<file path="config.mk">
export PLATFORM = asap7
export DESIGN_NAME = ex_stage
export DESIGN_NICKNAME = d
export VERILOG_FILES = /design/src/rtl/ex_stage.sv
export SDC_FILE = /design/constraint.sdc
export NUM_CORES = 1
export LEC_CHECK = 0
export ABC_AREA = 1
export BUFFER_PORTS_ARGS = -buffer_cell BUFx4_ASAP7_75t_R
export CAP_MARGIN = 20
export CORE_UTILIZATION = 42
export CORNER = BC
export CTS_BUF_LIST = BUFx4_ASAP7_75t_R BUFx8_ASAP7_75t_R
export DETAILED_ROUTE_END_ITERATION = 7
export GPL_ROUTABILITY_DRIVEN = 0
export PLACE_DENSITY_LB_ADDON = 0.05
export SYNTH_ARGS = -nofsm -noshare
export SYNTH_HDL_FRONTEND = slang
export SYNTH_SLANG_ARGS = --single-unit
</file>
<file path="constraint.sdc">
# times in ps, capacitances in fF
create_clock -name i_clk -period 380 [get_ports i_clk]
set_input_delay 0 -clock i_clk [delete_from_list [all_inputs] [get_ports i_clk]]
set_output_delay 0 -clock i_clk [all_outputs]
set_load 2 [all_outputs]
</file>
<file path="src/rtl/ex_stage.sv">
// ex_stage: pipeline execute stage between the ID/EX and EX/MEM latches.
// It forwards operands from EX/MEM and MEM/WB, runs the ALU and registers
// the result, store data, destination and controls into EX/MEM.
// Optional feature macro: EX_MULT_EN builds the iterative shift-add
// multiplier (funct 0x18) together with its upstream stall. Without it,
// funct 0x18 behaves as an unknown funct: result 0, latency 1, no stall.
module ex_stage #(
    parameter int W       = 32,
    parameter int MUL_CYC = 32
) (
    input  logic         i_clk,
    input  logic         i_rst_n,
    input  logic         i_flush,
    input  logic [4:0]   i_rs,
    input  logic [4:0]   i_rt,
    input  logic [4:0]   i_rd,
    input  logic         i_regdst,
    input  logic         i_memread,
    input  logic         i_memtoreg,
    input  logic         i_memwrite,
    input  logic         i_alusrc,
    input  logic         i_regwrite,
    input  logic [1:0]   i_aluop,
    input  logic [W-1:0] i_immediate,
    input  logic [W-1:0] i_read1,
    input  logic [W-1:0] i_read2,
    input  logic         i_wb_regwrite,
    input  logic [4:0]   i_wb_rd,
    input  logic [W-1:0] i_wb_data,
    output logic [W-1:0] o_alu_out,
    output logic [W-1:0] o_wdata_out,
    output logic [4:0]   o_dst_out,
    output logic         o_memreadout,
    output logic         o_memtoregout,
    output logic         o_memwriteout,
    output logic         o_regwriteout,
    output logic         o_zero_out,
    output logic         o_stall
);

    localparam logic [5:0] FN_ADD = 6'h20;
    localparam logic [5:0] FN_SUB = 6'h22;
    localparam logic [5:0] FN_AND = 6'h24;
    localparam logic [5:0] FN_OR  = 6'h25;
    localparam logic [5:0] FN_SLT = 6'h2A;

    // EX/MEM latch
    logic [W-1:0] r_alu_out;
    logic [W-1:0] r_wdata_out;
    logic [4:0]   r_dst_out;
    logic         r_memreadout;
    logic         r_memtoregout;
    logic         r_memwriteout;
    logic         r_regwriteout;
    logic         r_zero_out;

    logic [W-1:0] w_fwd_a;
    logic [W-1:0] w_fwd_b;
    logic [W-1:0] w_alu_b;
    logic [W-1:0] w_alu_res;
    logic [W-1:0] w_result;
    logic [5:0]   w_funct;
    logic         w_stall;
    logic         w_load;

    assign w_funct = i_immediate[5:0];

    // Operand A forwarding: the younger EX/MEM result beats MEM/WB; $0 never forwards
    always_comb begin
        w_fwd_a = i_read1;
        if (r_regwriteout && (r_dst_out != 5'd0) && (r_dst_out == i_rs)) begin
            w_fwd_a = r_alu_out;
        end else if (i_wb_regwrite && (i_wb_rd != 5'd0) && (i_wb_rd == i_rs)) begin
            w_fwd_a = i_wb_data;
        end else begin
            w_fwd_a = i_read1;
        end
    end

    // Operand B forwarding, same priority as operand A
    always_comb begin
        w_fwd_b = i_read2;
        if (r_regwriteout && (r_dst_out != 5'd0) && (r_dst_out == i_rt)) begin
            w_fwd_b = r_alu_out;
        end else if (i_wb_regwrite && (i_wb_rd != 5'd0) && (i_wb_rd == i_rt)) begin
            w_fwd_b = i_wb_data;
        end else begin
            w_fwd_b = i_read2;
        end
    end

    assign w_alu_b = i_alusrc ? i_immediate : w_fwd_b;

    // Single-cycle ALU; mult and unknown functs produce 0 here
    always_comb begin
        w_alu_res = {W{1'b0}};
        case (i_aluop)
            2'b00: w_alu_res = w_fwd_a + w_alu_b;
            2'b01: w_alu_res = w_fwd_a - w_alu_b;
            2'b10: begin
                case (w_funct)
                    FN_ADD: w_alu_res = w_fwd_a + w_alu_b;
                    FN_SUB: w_alu_res = w_fwd_a - w_alu_b;
                    FN_AND: w_alu_res = w_fwd_a & w_alu_b;
                    FN_OR:  w_alu_res = w_fwd_a | w_alu_b;
                    FN_SLT: begin
                        if ($signed(w_fwd_a) < $signed(w_alu_b)) begin
                            w_alu_res = {{(W-1){1'b0}}, 1'b1};
                        end else begin
                            w_alu_res = {W{1'b0}};
                        end
                    end
                    default: w_alu_res = {W{1'b0}};
                endcase
            end
            2'b11: w_alu_res = w_fwd_a | w_alu_b;
            default: w_alu_res = {W{1'b0}};
        endcase
    end

`ifdef EX_MULT_EN
    localparam int CW = (MUL_CYC > 1) ? $clog2(MUL_CYC) : 1;
    localparam logic [5:0] FN_MUL = 6'h18;

    typedef enum logic [1:0] {
        ST_IDLE = 2'd0,
        ST_BUSY = 2'd1,
        ST_DONE = 2'd2
    } mul_state_t;

    mul_state_t   r_state;
    logic [CW-1:0] r_cnt;
    logic [W-1:0] r_mcand;
    logic [W-1:0] r_mplier;
    logic [W-1:0] r_prod;
    logic         w_mul_dec;
    logic         w_mul_done;

    assign w_mul_dec = (i_aluop == 2'b10) && (w_funct == FN_MUL);

    // Stall while a multiply is starting or iterating; flush releases it at once
    always_comb begin
        w_stall    = 1'b0;
        w_mul_done = 1'b0;
        case (r_state)
            ST_IDLE: w_stall    = w_mul_dec && !i_flush;
            ST_BUSY: w_stall    = !i_flush;
            ST_DONE: w_mul_done = !i_flush;
            default: w_stall    = 1'b0;
        endcase
    end

    // Multiplier FSM: latch forwarded operands, one shift-add per BUSY cycle
    always_ff @(posedge i_clk) begin
        if (!i_rst_n) begin
            r_state  <= ST_IDLE;
            r_cnt    <= {CW{1'b0}};
            r_mcand  <= {W{1'b0}};
            r_mplier <= {W{1'b0}};
            r_prod   <= {W{1'b0}};
        end else begin
            case (r_state)
                ST_IDLE: begin
                    if (w_mul_dec && !i_flush) begin
                        r_state  <= ST_BUSY;
                        r_cnt    <= {CW{1'b0}};
                        r_mcand  <= w_fwd_a;
                        r_mplier <= w_fwd_b;
                        r_prod   <= {W{1'b0}};
                    end else begin
                        r_state <= ST_IDLE;
                    end
                end
                ST_BUSY: begin
                    if (i_flush) begin
                        r_state <= ST_IDLE;
                        r_cnt   <= {CW{1'b0}};
                    end else begin
                        if (r_mplier[0]) begin
                            r_prod <= r_prod + r_mcand;
                        end else begin
                            r_prod <= r_prod;
                        end
                        r_mcand  <= {r_mcand[W-2:0], 1'b0};
                        r_mplier <= {1'b0, r_mplier[W-1:1]};
                        if (r_cnt == CW'(MUL_CYC - 1)) begin
                            r_state <= ST_DONE;
                            r_cnt   <= {CW{1'b0}};
                        end else begin
                            r_cnt <= r_cnt + {{(CW-1){1'b0}}, 1'b1};
                        end
                    end
                end
                ST_DONE: begin
                    r_state <= ST_IDLE;
                end
                default: begin
                    r_state <= ST_IDLE;
                    r_cnt   <= {CW{1'b0}};
                end
            endcase
        end
    end

    assign w_result = w_mul_done ? r_prod : w_alu_res;
`else
    assign w_stall  = 1'b0;
    assign w_result = w_alu_res;
`endif

    assign w_load = !w_stall && !i_flush;

    // EX/MEM latch: load on a normal cycle, otherwise insert a bubble holding data
    always_ff @(posedge i_clk) begin
        if (!i_rst_n) begin
            r_alu_out     <= {W{1'b0}};
            r_wdata_out   <= {W{1'b0}};
            r_dst_out     <= 5'd0;
            r_memreadout  <= 1'b0;
            r_memtoregout <= 1'b0;
            r_memwriteout <= 1'b0;
            r_regwriteout <= 1'b0;
            r_zero_out    <= 1'b0;
        end else if (w_load) begin
            r_alu_out     <= w_result;
            r_wdata_out   <= w_fwd_b;
            r_dst_out     <= i_regdst ? i_rd : i_rt;
            r_memreadout  <= i_memread;
            r_memtoregout <= i_memtoreg;
            r_memwriteout <= i_memwrite;
            r_regwriteout <= i_regwrite;
            r_zero_out    <= (w_result == {W{1'b0}});
        end else begin
            r_memreadout  <= 1'b0;
            r_memtoregout <= 1'b0;
            r_memwriteout <= 1'b0;
            r_regwriteout <= 1'b0;
        end
    end

    assign o_alu_out     = r_alu_out;
    assign o_wdata_out   = r_wdata_out;
    assign o_dst_out     = r_dst_out;
    assign o_memreadout  = r_memreadout;
    assign o_memtoregout = r_memtoregout;
    assign o_memwriteout = r_memwriteout;
    assign o_regwriteout = r_regwriteout;
    assign o_zero_out    = r_zero_out;
    assign o_stall       = w_stall;

endmodule

</file>
==> results of run 1 <==
routing by layer:
metal,up-vias,wire length (um),part of all wire [%]
M1,7354,-,-
M2,10000,2330,36
M3,1043,3350,52
M4,157,583,9.0
M5,0,243,3.7
M6,0,0,0
M7,-,0,0
report_power, final:
group,internal (W),switching (W)
Sequential,0.000319,0.0000198
Combinational,0.000632,0.000717
Clock,0.0000729,0.000137
path summary, 6_finish.rpt:
check	to	slack (ps)	cells after the start
hold reg to reg	o_wdata_out[15]	46	2
setup / recovery	o_zero_out	-54	26
hold / removal	o_alu_out[14]	0.5	4
setup reg to reg	o_zero_out	-54	26
layout make-up:
cell class / instances / share of cell area [%]
Inverter: 314 / 5.42
Clock buffer: 9 / 0.349
Multi-Input combinational cell: 1398 / 56.8
Sequential cell: 74 / 8.22
Tie cell: 1 / 0.0166
Timing Repair inverter: 2 / 0.0498
Tap cell: 156 / 1.73
Timing Repair Buffer: 764 / 27.0
Clock inverter: 7 / 0.443
logic make-up (layout without fill, tap and decap cells):
group,Yosys count,after routing,share of synthesized area [%]
fa+ha+maj,7,7,0.523
buf+inv,384,1096,10.7
flops,74,74,11.4
compound gates,676,676,39.2
xor+xnor,79,79,6.70
simple gates,636,636,31.4
other cells,1,1,0.0231
registers in the layout, indices dropped and copies added, names as in the netlist:
name / flops
o_memwriteout: 1
o_memreadout: 1
o_alu_out: 32
o_dst_out: 5
o_memtoregout: 1
o_regwriteout: 1
o_zero_out: 1
o_wdata_out: 32
stage by stage:
stage / hold WS, ps / area [sq um] / instances
finish: 0.490 / 264 / 2725
global route: 1.03 / 264 / 2725
CTS: 0.330 / 261 / 2714
detailed placement: 18.4 / 248 / 2565
global placement: 18.3 / 248 / 2565
floorplan: 0.562 / 191 / 1857
placed cells by master, fill, tap and decap left out, drive strengths merged, types with 2 or more instances in the layout:
cell / Yosys / final
BUF: 70 / 773
INV: 314 / 321
AOI21: 247 / 247
NAND2: 240 / 240
NOR2: 237 / 237
OAI21: 189 / 189
AO21: 138 / 138
AND2: 94 / 94
OA21: 77 / 77
DFFHQN: 74 / 74
XOR2: 70 / 70
OR2: 18 / 18
NAND3: 16 / 16
NOR3: 14 / 14
AND3: 13 / 13
OAI22: 9 / 9
XNOR2: 9 / 9
MAJ: 6 / 6
AO32: 4 / 4
AOI22: 3 / 3
OA22: 3 / 3
AOI211: 3 / 3
AND4: 2 / 2
CKINVDC: 0 / 2
critical path, delay by kind of cell (launching register included):
kind	cells	cell delay, ps
AO/OA/AOI/OAI	6	72
XOR/XNOR	1	38
buffers and inverters	6	73
flip-flops	1	50
AND/OR/NAND/NOR	13	187
timing repair:
item | in CTS | in global routing
hold endpoints to repair | 54 | 0
setup endpoints to repair | 26 | 27
setup buffers | 24 | 15
pin swaps | 36 | 48
hold buffers | 108 | 0
gates resized for setup | 37 | 24
gates cloned | 2 | 1
==> flow_metrics.py, run 1 <==
metrics = {
    "layout": {
        "antennaDiodeCount": 0,
        "nets": 2725,
        "seqCellArea_sq_um": 21.7,
        "fin_util_pct": 59.1,
        "multi_input_area_sq_um": 150,
        "drive_gt1_share_pct": 44.7,
        "areaGrowthSynthToFinish_pct": 39.1,
        "fill_cells": 2693,
    },
    "grt": {
        "grtUsagem2_pct": 31.3,
        "grt_pass1_wl_mm": 9.64,
        "grt_busiest_layer": "M3",
        "first_global_vias": 17300,
        "grt_overflow": 0,
        "m4_usage_pct": 3.36,
        "grt_max_degree": 67,
        "grt.total_usage_pct": 14.6,
        "grt_util_m3_pct": 32.0,
    },
    "setup_path": {
        "start_kind": "flop",
        "cpMostUsedCell": "NAND2x1",
        "critPathCaptureType": "flop",
        "crit_fanout": 10,
        "slowest_stage": "DFFHQNx2",
        "startpoint": "o_dst_out[0]",
        "worstPathArrival_ps": 484,
        "r2r_start": "o_dst_out[0]",
        "cp_slowest_stage_delay_ps": 50,
        "required_ps": 430,
        "crit_type": "reg2reg",
    },
    "hold_path": {
        "min_path_type": "in2reg",
        "hold_start": "i_flush",
    },
    "timing": {
        "worst_pin_slew_ps": 143,
        "slew_viol_final": 0,
        "hold_violations": 0,
        "fmax_mhz": 2300,
        "fin_crit_sh_pct": 114,
        "fin_tns_setup_ps": -705,
        "relSlewSlack_pct": 55.3,
        "period_minus_slack_ps": 434,
        "clock_skew_ps": 3.65,
        "grt_setup_unrepaired": "true",
        "setup-violations-final": 25,
        "worst_slack_ps": -54.1,
    },
    "place": {
        "place_ws_ps": -62.1,
        "dpl.hpwl_mm": 5.54,
        "port_buffers": 233,
    },
    "clock_network": {
        "cts_tree": "done",
        "clk_pin_slew_ps": 22,
        "clkLatencyLatePin_ps": 52,
        "cts_buffers": 9,
        "cts_max_level": 3,
        "cts_buffer_depth": 2,
        "cts.sinks": 74,
        "cts-root-buf": "BUFx4",
    },
    "floorplanning": {
        "core_area_sq_um": 446,
        "die_h_um": 23.2,
        "die_area_sq_um": 540,
        "die_w_um": 23.2,
        "num_rows": 78,
        "initial_core_util_pct": 42.5,
        "ios": 235,
    },
    "synth": {
        "synth_warnings": 1,
        "synth.area.top_cells": "AOI21x1 15%, OAI21x1 12%, DFFHQNx1 11%",
        "syn_inst": 1857,
        "yosys_most_used_dff": "DFFHQNx1",
        "netlist.area_leader.share_pct": 15.2,
        "ys_seq_area_share_pct": 11.4,
        "syn_area_per_cell_sq_um": 0.102,
        "syn_area_sq_um": 189,
        "synth_common_cells": "299 x INVx1, 247 x AOI21x1, 233 x NAND2x1",
        "synth_top_area_cell": "AOI21x1",
        "ys_types": 43,
        "yosysMostFrequentCell": "INVx1",
        "synthArstFlopShare_pct": 0,
        "synth-seq-cells": 74,
        "synth_fp_nets": 2018,
    },
    "route": {
        "viasPerCell": 6.82,
        "ant_nets": 0,
        "drt-initial-drc-count": 231,
        "wl_per_cell_um": 2.39,
        "via_count": 18600,
        "route.detailed.drc": 0,
        "firstDrtPassIters": 3,
        "drt_wl_total_mm": 6.50,
    },
    "status": {
        "violations": "setup timing",
        "status": "finished, violations left",
    },
    "flow_run": {
        "cap_violations": 0,
    },
    "pwr": {
        "p_total_w": 0.00190,
        "cellPowerDensity_mw_per_mm2": 7200,
        "ir_worst_vdd_v": 0.00247,
        "power_leakage_nw": 179,
    },
}
No activity file was read; power rests on OpenSTA's default activity.
==> run 2, diff against run 1 <==
--- a/config.mk
+++ b/config.mk
@@ -5,7 +5,6 @@
 export SDC_FILE = /design/constraint.sdc
 export NUM_CORES = 1
 export LEC_CHECK = 0
-export ABC_AREA = 1
 export BUFFER_PORTS_ARGS = -buffer_cell BUFx4_ASAP7_75t_R
 export CAP_MARGIN = 20
 export CORE_UTILIZATION = 42
==> run 2 against run 1 <==
- the flow still finishes with violations (setup timing)
- sequential power about the same
- largest cell class unchanged
- maximum frequency decreased by 12%
- highest routed layer is now M6
- setup slack got worse by 59 ps
- flip-flop and latch count unchanged
- total power increased by 6.2%
==> flow_metrics.py, run 2 <==
metrics = {
    "status": {
        "status": "finished, violations left",
        "violations": "setup timing",
    },
    "layout": {
        "nets": 2651,
        "final_cell_mix": "454 x BUFx3, 233 x BUFx4, 129 x AND2x2, 126 x INVx1, 123 x OA21x2",
        "drive_gt1_share_pct": 60.7,
        "layout_commonest_cell": "BUFx3",
        "areaGrowthSynthToFinish_pct": 33.9,
        "antennaDiodeCount": 0,
    },
    "timing": {
        "worst_slack_ps": -113,
        "holdWs_ps": 2.94,
        "setup-violations-final": 29,
        "relSlewSlack_pct": 41.8,
        "clock_skew_ps": 3.12,
        "worst_pin_slew_ps": 186,
        "hold_violations": 0,
        "slew_viol_final": 0,
        "fmax_mhz": 2030,
        "fin_crit_sh_pct": 130,
        "grt_setup_unrepaired": "true",
        "period_minus_slack_ps": 493,
        "fin_tns_setup_ps": -1636,
    },
    "grt": {
        "grt.total_usage_pct": 15.8,
        "grt_overflow": 0,
        "grt_pass1_wl_mm": 11.8,
        "first_global_vias": 19300,
        "grt_max_degree": 65,
    },
    "setup_path": {
        "worstPathArrival_ps": 529,
        "crit_type": "reg2reg",
        "required_ps": 416,
        "crit_fanout": 6,
        "critPathCaptureType": "flop",
        "worstPathCellList": "BUFx6f > XOR2x1 > AND5x2 > AO31x2 > AO31x2 > AO22x2 > INVx2 > FAx1 > AND2x2 > AO22x2 > OA31x2 > AO31x2 > AO221x1 > OR2x2 > AO22x2 > AND5x2 > AND5x1 > AND4x1 > AND4x1 > AO33x2",
        "cp_slowest_stage_delay_ps": 44,
        "start_kind": "flop",
        "slowest_stage": "DFFHQNx1",
    },
    "clock_network": {
        "cts.sinks": 74,
        "cts_tree": "done",
        "cts-root-buf": "BUFx8",
        "clk_pin_slew_ps": 14,
        "cts_max_level": 3,
        "cts_buffer_depth": 2,
        "clkLatencyLatePin_ps": 45,
        "cts_buffers": 9,
    },
    "floorplanning": {
        "core_area_sq_um": 516,
        "die_area_sq_um": 615,
        "die_w_um": 24.8,
        "ios": 235,
        "num_rows": 84,
        "initial_core_util_pct": 42.4,
        "die_h_um": 24.8,
    },
    "synth": {
        "synth_fp_nets": 1997,
        "syn_area_per_cell_sq_um": 0.119,
        "synth-seq-cells": 74,
        "synth_top_area_cell": "DFFHQNx1",
        "yosys_most_used_dff": "DFFHQNx1",
        "netlist.area_leader.share_pct": 9.88,
        "synth_common_cells": "134 x AND2x2, 132 x AO21x1, 129 x NAND2x1",
        "ys_seq_area_share_pct": 9.88,
        "synthArstFlopShare_pct": 0,
        "ys_types": 56,
        "syn_inst": 1836,
        "syn_area_sq_um": 218,
        "synth.area.top_cells": "DFFHQNx1 9.9%, AO31x2 8.2%, OA31x2 5.8%",
        "synth_warnings": 1,
        "yosysMostFrequentCell": "AND2x2",
    },
    "route": {
        "viasPerCell": 8.44,
        "drt-initial-drc-count": 475,
        "wirelength_m2_mm": 3.33,
        "dr_wl_m3_mm": 3.69,
        "ant_nets": 0,
        "firstDrtPassIters": 4,
        "via_count": 22500,
        "wl_m4_mm": 1.10,
        "wl_per_cell_um": 3.14,
        "drt_wl_total_mm": 8.36,
        "route.detailed.drc": 0,
    },
    "place": {
        "dpl.hpwl_mm": 6.96,
        "place_ws_ps": -117,
        "port_buffers": 233,
    },
    "pwr": {
        "ir_worst_vdd_v": 0.00264,
        "power_leakage_nw": 207,
        "cellPowerDensity_mw_per_mm2": 6900,
    },
    "hold_path": {
        "min_path_type": "in2reg",
    },
    "flow_run": {
        "cap_violations": 0,
    },
}
run 2: cell types whose count changed after synthesis, sizes merged, moves of 77 or more:
cell	before	now
INV	314	129
AOI21	247	18
NOR2	237	33
NAND2	240	132
AO31	0	77
OAI21	189	73
OR3	1	114
AND3	13	121
run 2: layout make-up:
cell class,count,area [sq um]
inverters,129,5.73
clock inverters,7,0.948
fillers,2853,223
multi-input cells,1492,181
flip-flops and latches,74,21.6
tie cells,1,0.0437
clock buffers,9,1.57
well taps,168,4.90
repair buffers,783,76.9
run 2: stage by stage:
| stage | utilization (%) | total power (W) | instances | area (sq um) |
|---|---|---|---|---|
| finish | 56.7 | 0.00202 | 2663 | 292 |
| global route | 56.7 | 0.00207 | 2663 | 292 |
| CTS | 56.0 | 0.00199 | 2644 | 289 |
| detailed placement | 54.6 | 0.00170 | 2597 | 281 |
| global placement | 54.6 | 0.00170 | 2597 | 281 |
| floorplan | - | 0.00121 | 1836 | 219 |
run 2: logic make-up after synthesis:
| kind of cell | synth area share (%) |
|---|---|
| compound gates | 43.2 |
| simple gates | 28.1 |
| buf+inv | 8.40 |
| xor+xnor | 7.16 |
| flops | 9.88 |
| fa+ha+maj | 3.28 |
| other cells | 0.0200 |
run 2: routing by layer:
layer  track usage [%]  vias up  part of all wire (%)
M1                   -     8113                     -
M2                39.2    12300                    40
M3                29.5     1837                    44
M4                5.42      211                    13
M5                2.69        8                   2.7
M6                   0        0                  0.14
M7                   0        -                     0
run 2: path summary, 6_finish.rpt:
check / cells after the start / slack, ps / to / from
setup / recovery: 20 / -113 / o_zero_out / o_dst_out[3]
hold / removal: 5 / 3 / o_wdata_out[0] / i_read2[0]
setup reg to reg: 20 / -113 / o_zero_out / o_dst_out[3]
hold reg to reg: 1 / 46 / o_alu_out[27] / o_alu_out[27]
run 2: where the power goes:
group	switching, W	leakage (nW)	internal [W]	total (W)
combinational	0.000654	193	0.000759	0.00141
sequential	0.0000157	12.1	0.000320	0.000336
clock	0.000145	1.97	0.000122	0.000267
run 2: critical path: cells and delay by family (launching register included):
family | cells | cell delay [ps]
AOI/OAI and AO/OA | 9 | 188
and+or+nand+nor | 7 | 186
DFF | 1 | 44
buffers and inverters | 2 | 24
adders and majority gates | 1 | 18
xor gates and xnor gates | 1 | 16
run 2: repair_timing:
item	in CTS	in global routing
setup buffers	25	23
resized for setup	58	49
hold endpoints to repair	8	0
gates cloned	1	2
pin swaps	68	45
endpoints found under the setup margin	30	30
hold buffers	15	0
==> run 3, diff against run 2 <==
--- a/config.mk
+++ b/config.mk
@@ -7,6 +7,8 @@
 export LEC_CHECK = 0
 export BUFFER_PORTS_ARGS = -buffer_cell BUFx4_ASAP7_75t_R
 export CAP_MARGIN = 20
+export CELL_PAD_IN_SITES_DETAIL_PLACEMENT = 1
+export CELL_PAD_IN_SITES_GLOBAL_PLACEMENT = 1
 export CORE_UTILIZATION = 42
 export CORNER = BC
 export CTS_BUF_LIST = BUFx4_ASAP7_75t_R BUFx8_ASAP7_75t_R
==> run 3 against run 2 <==
- the run still ends with setup timing unresolved
- non-clock buffer count rose by 9
- clock power rose by 2%
- setup slack improved by 8.3 ps
- first-iteration DRC count rose by 4.6%
- die area did not move
- flip-flop and latch count did not move
- critical path depth did not move
- cell count rose by 0.38%
- critical path type unchanged
- critical endpoint unchanged
==> flow_metrics.py, run 3 (synthesis gave the netlist of run 2 again) <==
metrics = {
    "pwr": {
        "ir_worst_vdd_v": 0.00242,
        "cellPowerDensity_mw_per_mm2": 6950,
        "power_leakage_nw": 206,
    },
    "layout": {
        "antennaDiodeCount": 0,
        "areaGrowthSynthToFinish_pct": 34.0,
        "drive_gt1_share_pct": 60.8,
        "nets": 2661,
        "seqCellArea_sq_um": 21.6,
        "multi_input_area_sq_um": 181,
        "final_cell_mix": "465 x BUFx3, 233 x BUFx4, 130 x AND2x2, 126 x INVx1, 123 x OA21x2",
        "fill_cells": 3917,
        "layout_commonest_cell": "BUFx3",
    },
    "hold_path": {
        "min_path_type": "in2reg",
        "whs_path_depth": 3,
    },
    "grt": {
        "grt_max_degree": 65,
        "first_global_vias": 20200,
        "grt_pass1_wl_mm": 12.4,
        "grt_overflow": 0,
        "grt.total_usage_pct": 16.6,
    },
    "route": {
        "via_count": 22800,
        "drt_wl_total_mm": 8.81,
        "firstDrtPassIters": 4,
        "wl_per_cell_um": 3.30,
        "drt-initial-drc-count": 497,
        "ant_nets": 0,
        "route.detailed.drc": 0,
        "viasPerCell": 8.51,
    },
    "timing": {
        "relSlewSlack_pct": 31.2,
        "slew_viol_final": 0,
        "fmax_mhz": 2060,
        "hold_violations": 0,
        "grt_setup_unrepaired": "true",
        "worst_slack_ps": -105,
        "clock_skew_ps": 3.50,
        "holdWs_ps": 3.26,
        "period_minus_slack_ps": 485,
        "fin_tns_setup_ps": -1653,
        "fin_crit_sh_pct": 128,
        "worst_pin_slew_ps": 220,
        "setup-violations-final": 29,
    },
    "floorplanning": {
        "die_h_um": 24.8,
        "die_area_sq_um": 615,
        "initial_core_util_pct": 42.4,
        "core_area_sq_um": 516,
        "num_rows": 84,
        "ios": 235,
        "die_w_um": 24.8,
    },
    "place": {
        "dpl.hpwl_mm": 7.30,
        "port_buffers": 233,
        "place_ws_ps": -113,
    },
    "clock_network": {
        "clk_pin_slew_ps": 17,
        "cts_buffer_depth": 2,
        "cts_tree": "done",
        "cts_max_level": 3,
        "cts_buffers": 9,
        "clkLatencyLatePin_ps": 46,
        "cts-root-buf": "BUFx8",
        "cts.sinks": 74,
    },
    "setup_path": {
        "worstPathArrival_ps": 520,
        "r2r_start": "o_dst_out[1]",
        "cp-endpoint": "o_zero_out",
        "start_kind": "flop",
        "worstRegToRegCells": 20,
        "r2r_end": "o_zero_out",
        "crit_type": "reg2reg",
        "reg2reg_slack_ps": -105,
        "startpoint": "o_dst_out[1]",
        "critPathCaptureType": "flop",
        "required_ps": 416,
        "crit_fanout": 6,
    },
    "flow_run": {
        "cap_violations": 0,
    },
    "status": {
        "violations": "setup timing",
        "status": "finished, violations left",
    },
}
==> run 3: worst min-delay path by stage <==
stage / from / endpoint / slack [ps]
5_1_grt: i_flush / o_dst_out[1] / 2
3_5_place_dp: i_memtoreg / o_memtoregout / 18
3_3_place_gp: i_memwrite / o_memwriteout / 18
6_report: i_flush / o_wdata_out[15] / 3
2_1_floorplan: i_memread / o_memreadout / 0.6
4_1_cts: i_flush / o_dst_out[1] / 0.5
==> run 3: stage by stage <==
| stage | util, % | instance area, sq um | cells | power, W |
|---|---|---|---|---|
| after floorplan | - | 219 | 1836 | 0.00121 |
| after global placement | 54.7 | 282 | 2601 | 0.00170 |
| after detailed placement | 54.7 | 282 | 2601 | 0.00171 |
| after CTS | 56.2 | 290 | 2653 | 0.00201 |
| after global routing | 56.7 | 293 | 2673 | 0.00208 |
| final | 56.7 | 293 | 2673 | 0.00204 |
==> run 3: layer usage <==
layer / wire length, um / GRT usage (%) / up-vias
M2: 3380 / 40.2 / 12700
M5: 204 / 2.79 / 0
M7: 0 / 0 / -
M3: 4010 / 32.0 / 1715
M1: - / - / 8133
M6: 0 / 0 / 0
M4: 1220 / 5.97 / 211
==> run 3: report_power, final <==
group	total, W	switching, W	internal [W]
clock network	0.000272	0.000150	0.000122
registers	0.000337	0.0000170	0.000320
logic	0.00143	0.000662	0.000763
total	0.00204	0.000829	0.00121
==> run 3: timing repair <==
item	4_1_cts	5_1_grt
endpoints found under the hold margin	9	0
hold buffers	16	0
cloned	1	1
pin swaps	67	29
setup buffers	28	25
gates resized for setup	64	21
endpoints found under the setup margin	29	31
==> run 3: worst max-delay path, stage by stage (launching register included) <==
cell,delay [ps]
DFFHQNx1,44
BUFx3,16
AND5x2,34
NOR2x2,19
AND2x4,22
AO221x1,21
AO22x2,22
INVx2,8
FAx1,18
AND2x2,21
AO22x2,19
OA31x2,19
AO31x2,22
AO221x1,29
AO221x2,31
AO21x1,19
XOR2x2,19
AO221x1,27
NOR3x1,14
AND4x1,23
AO33x2,21
==> run 3: final cells by class <==
class	instances	area share, %
multi-input cells	1493	61.7
repair buffers	792	26.4
flip-flops and latches	74	7.39
inverters	129	1.96
well taps	168	1.67
clock buffers	9	0.538
clock inverters	7	0.324
tie cells	1	0.0149
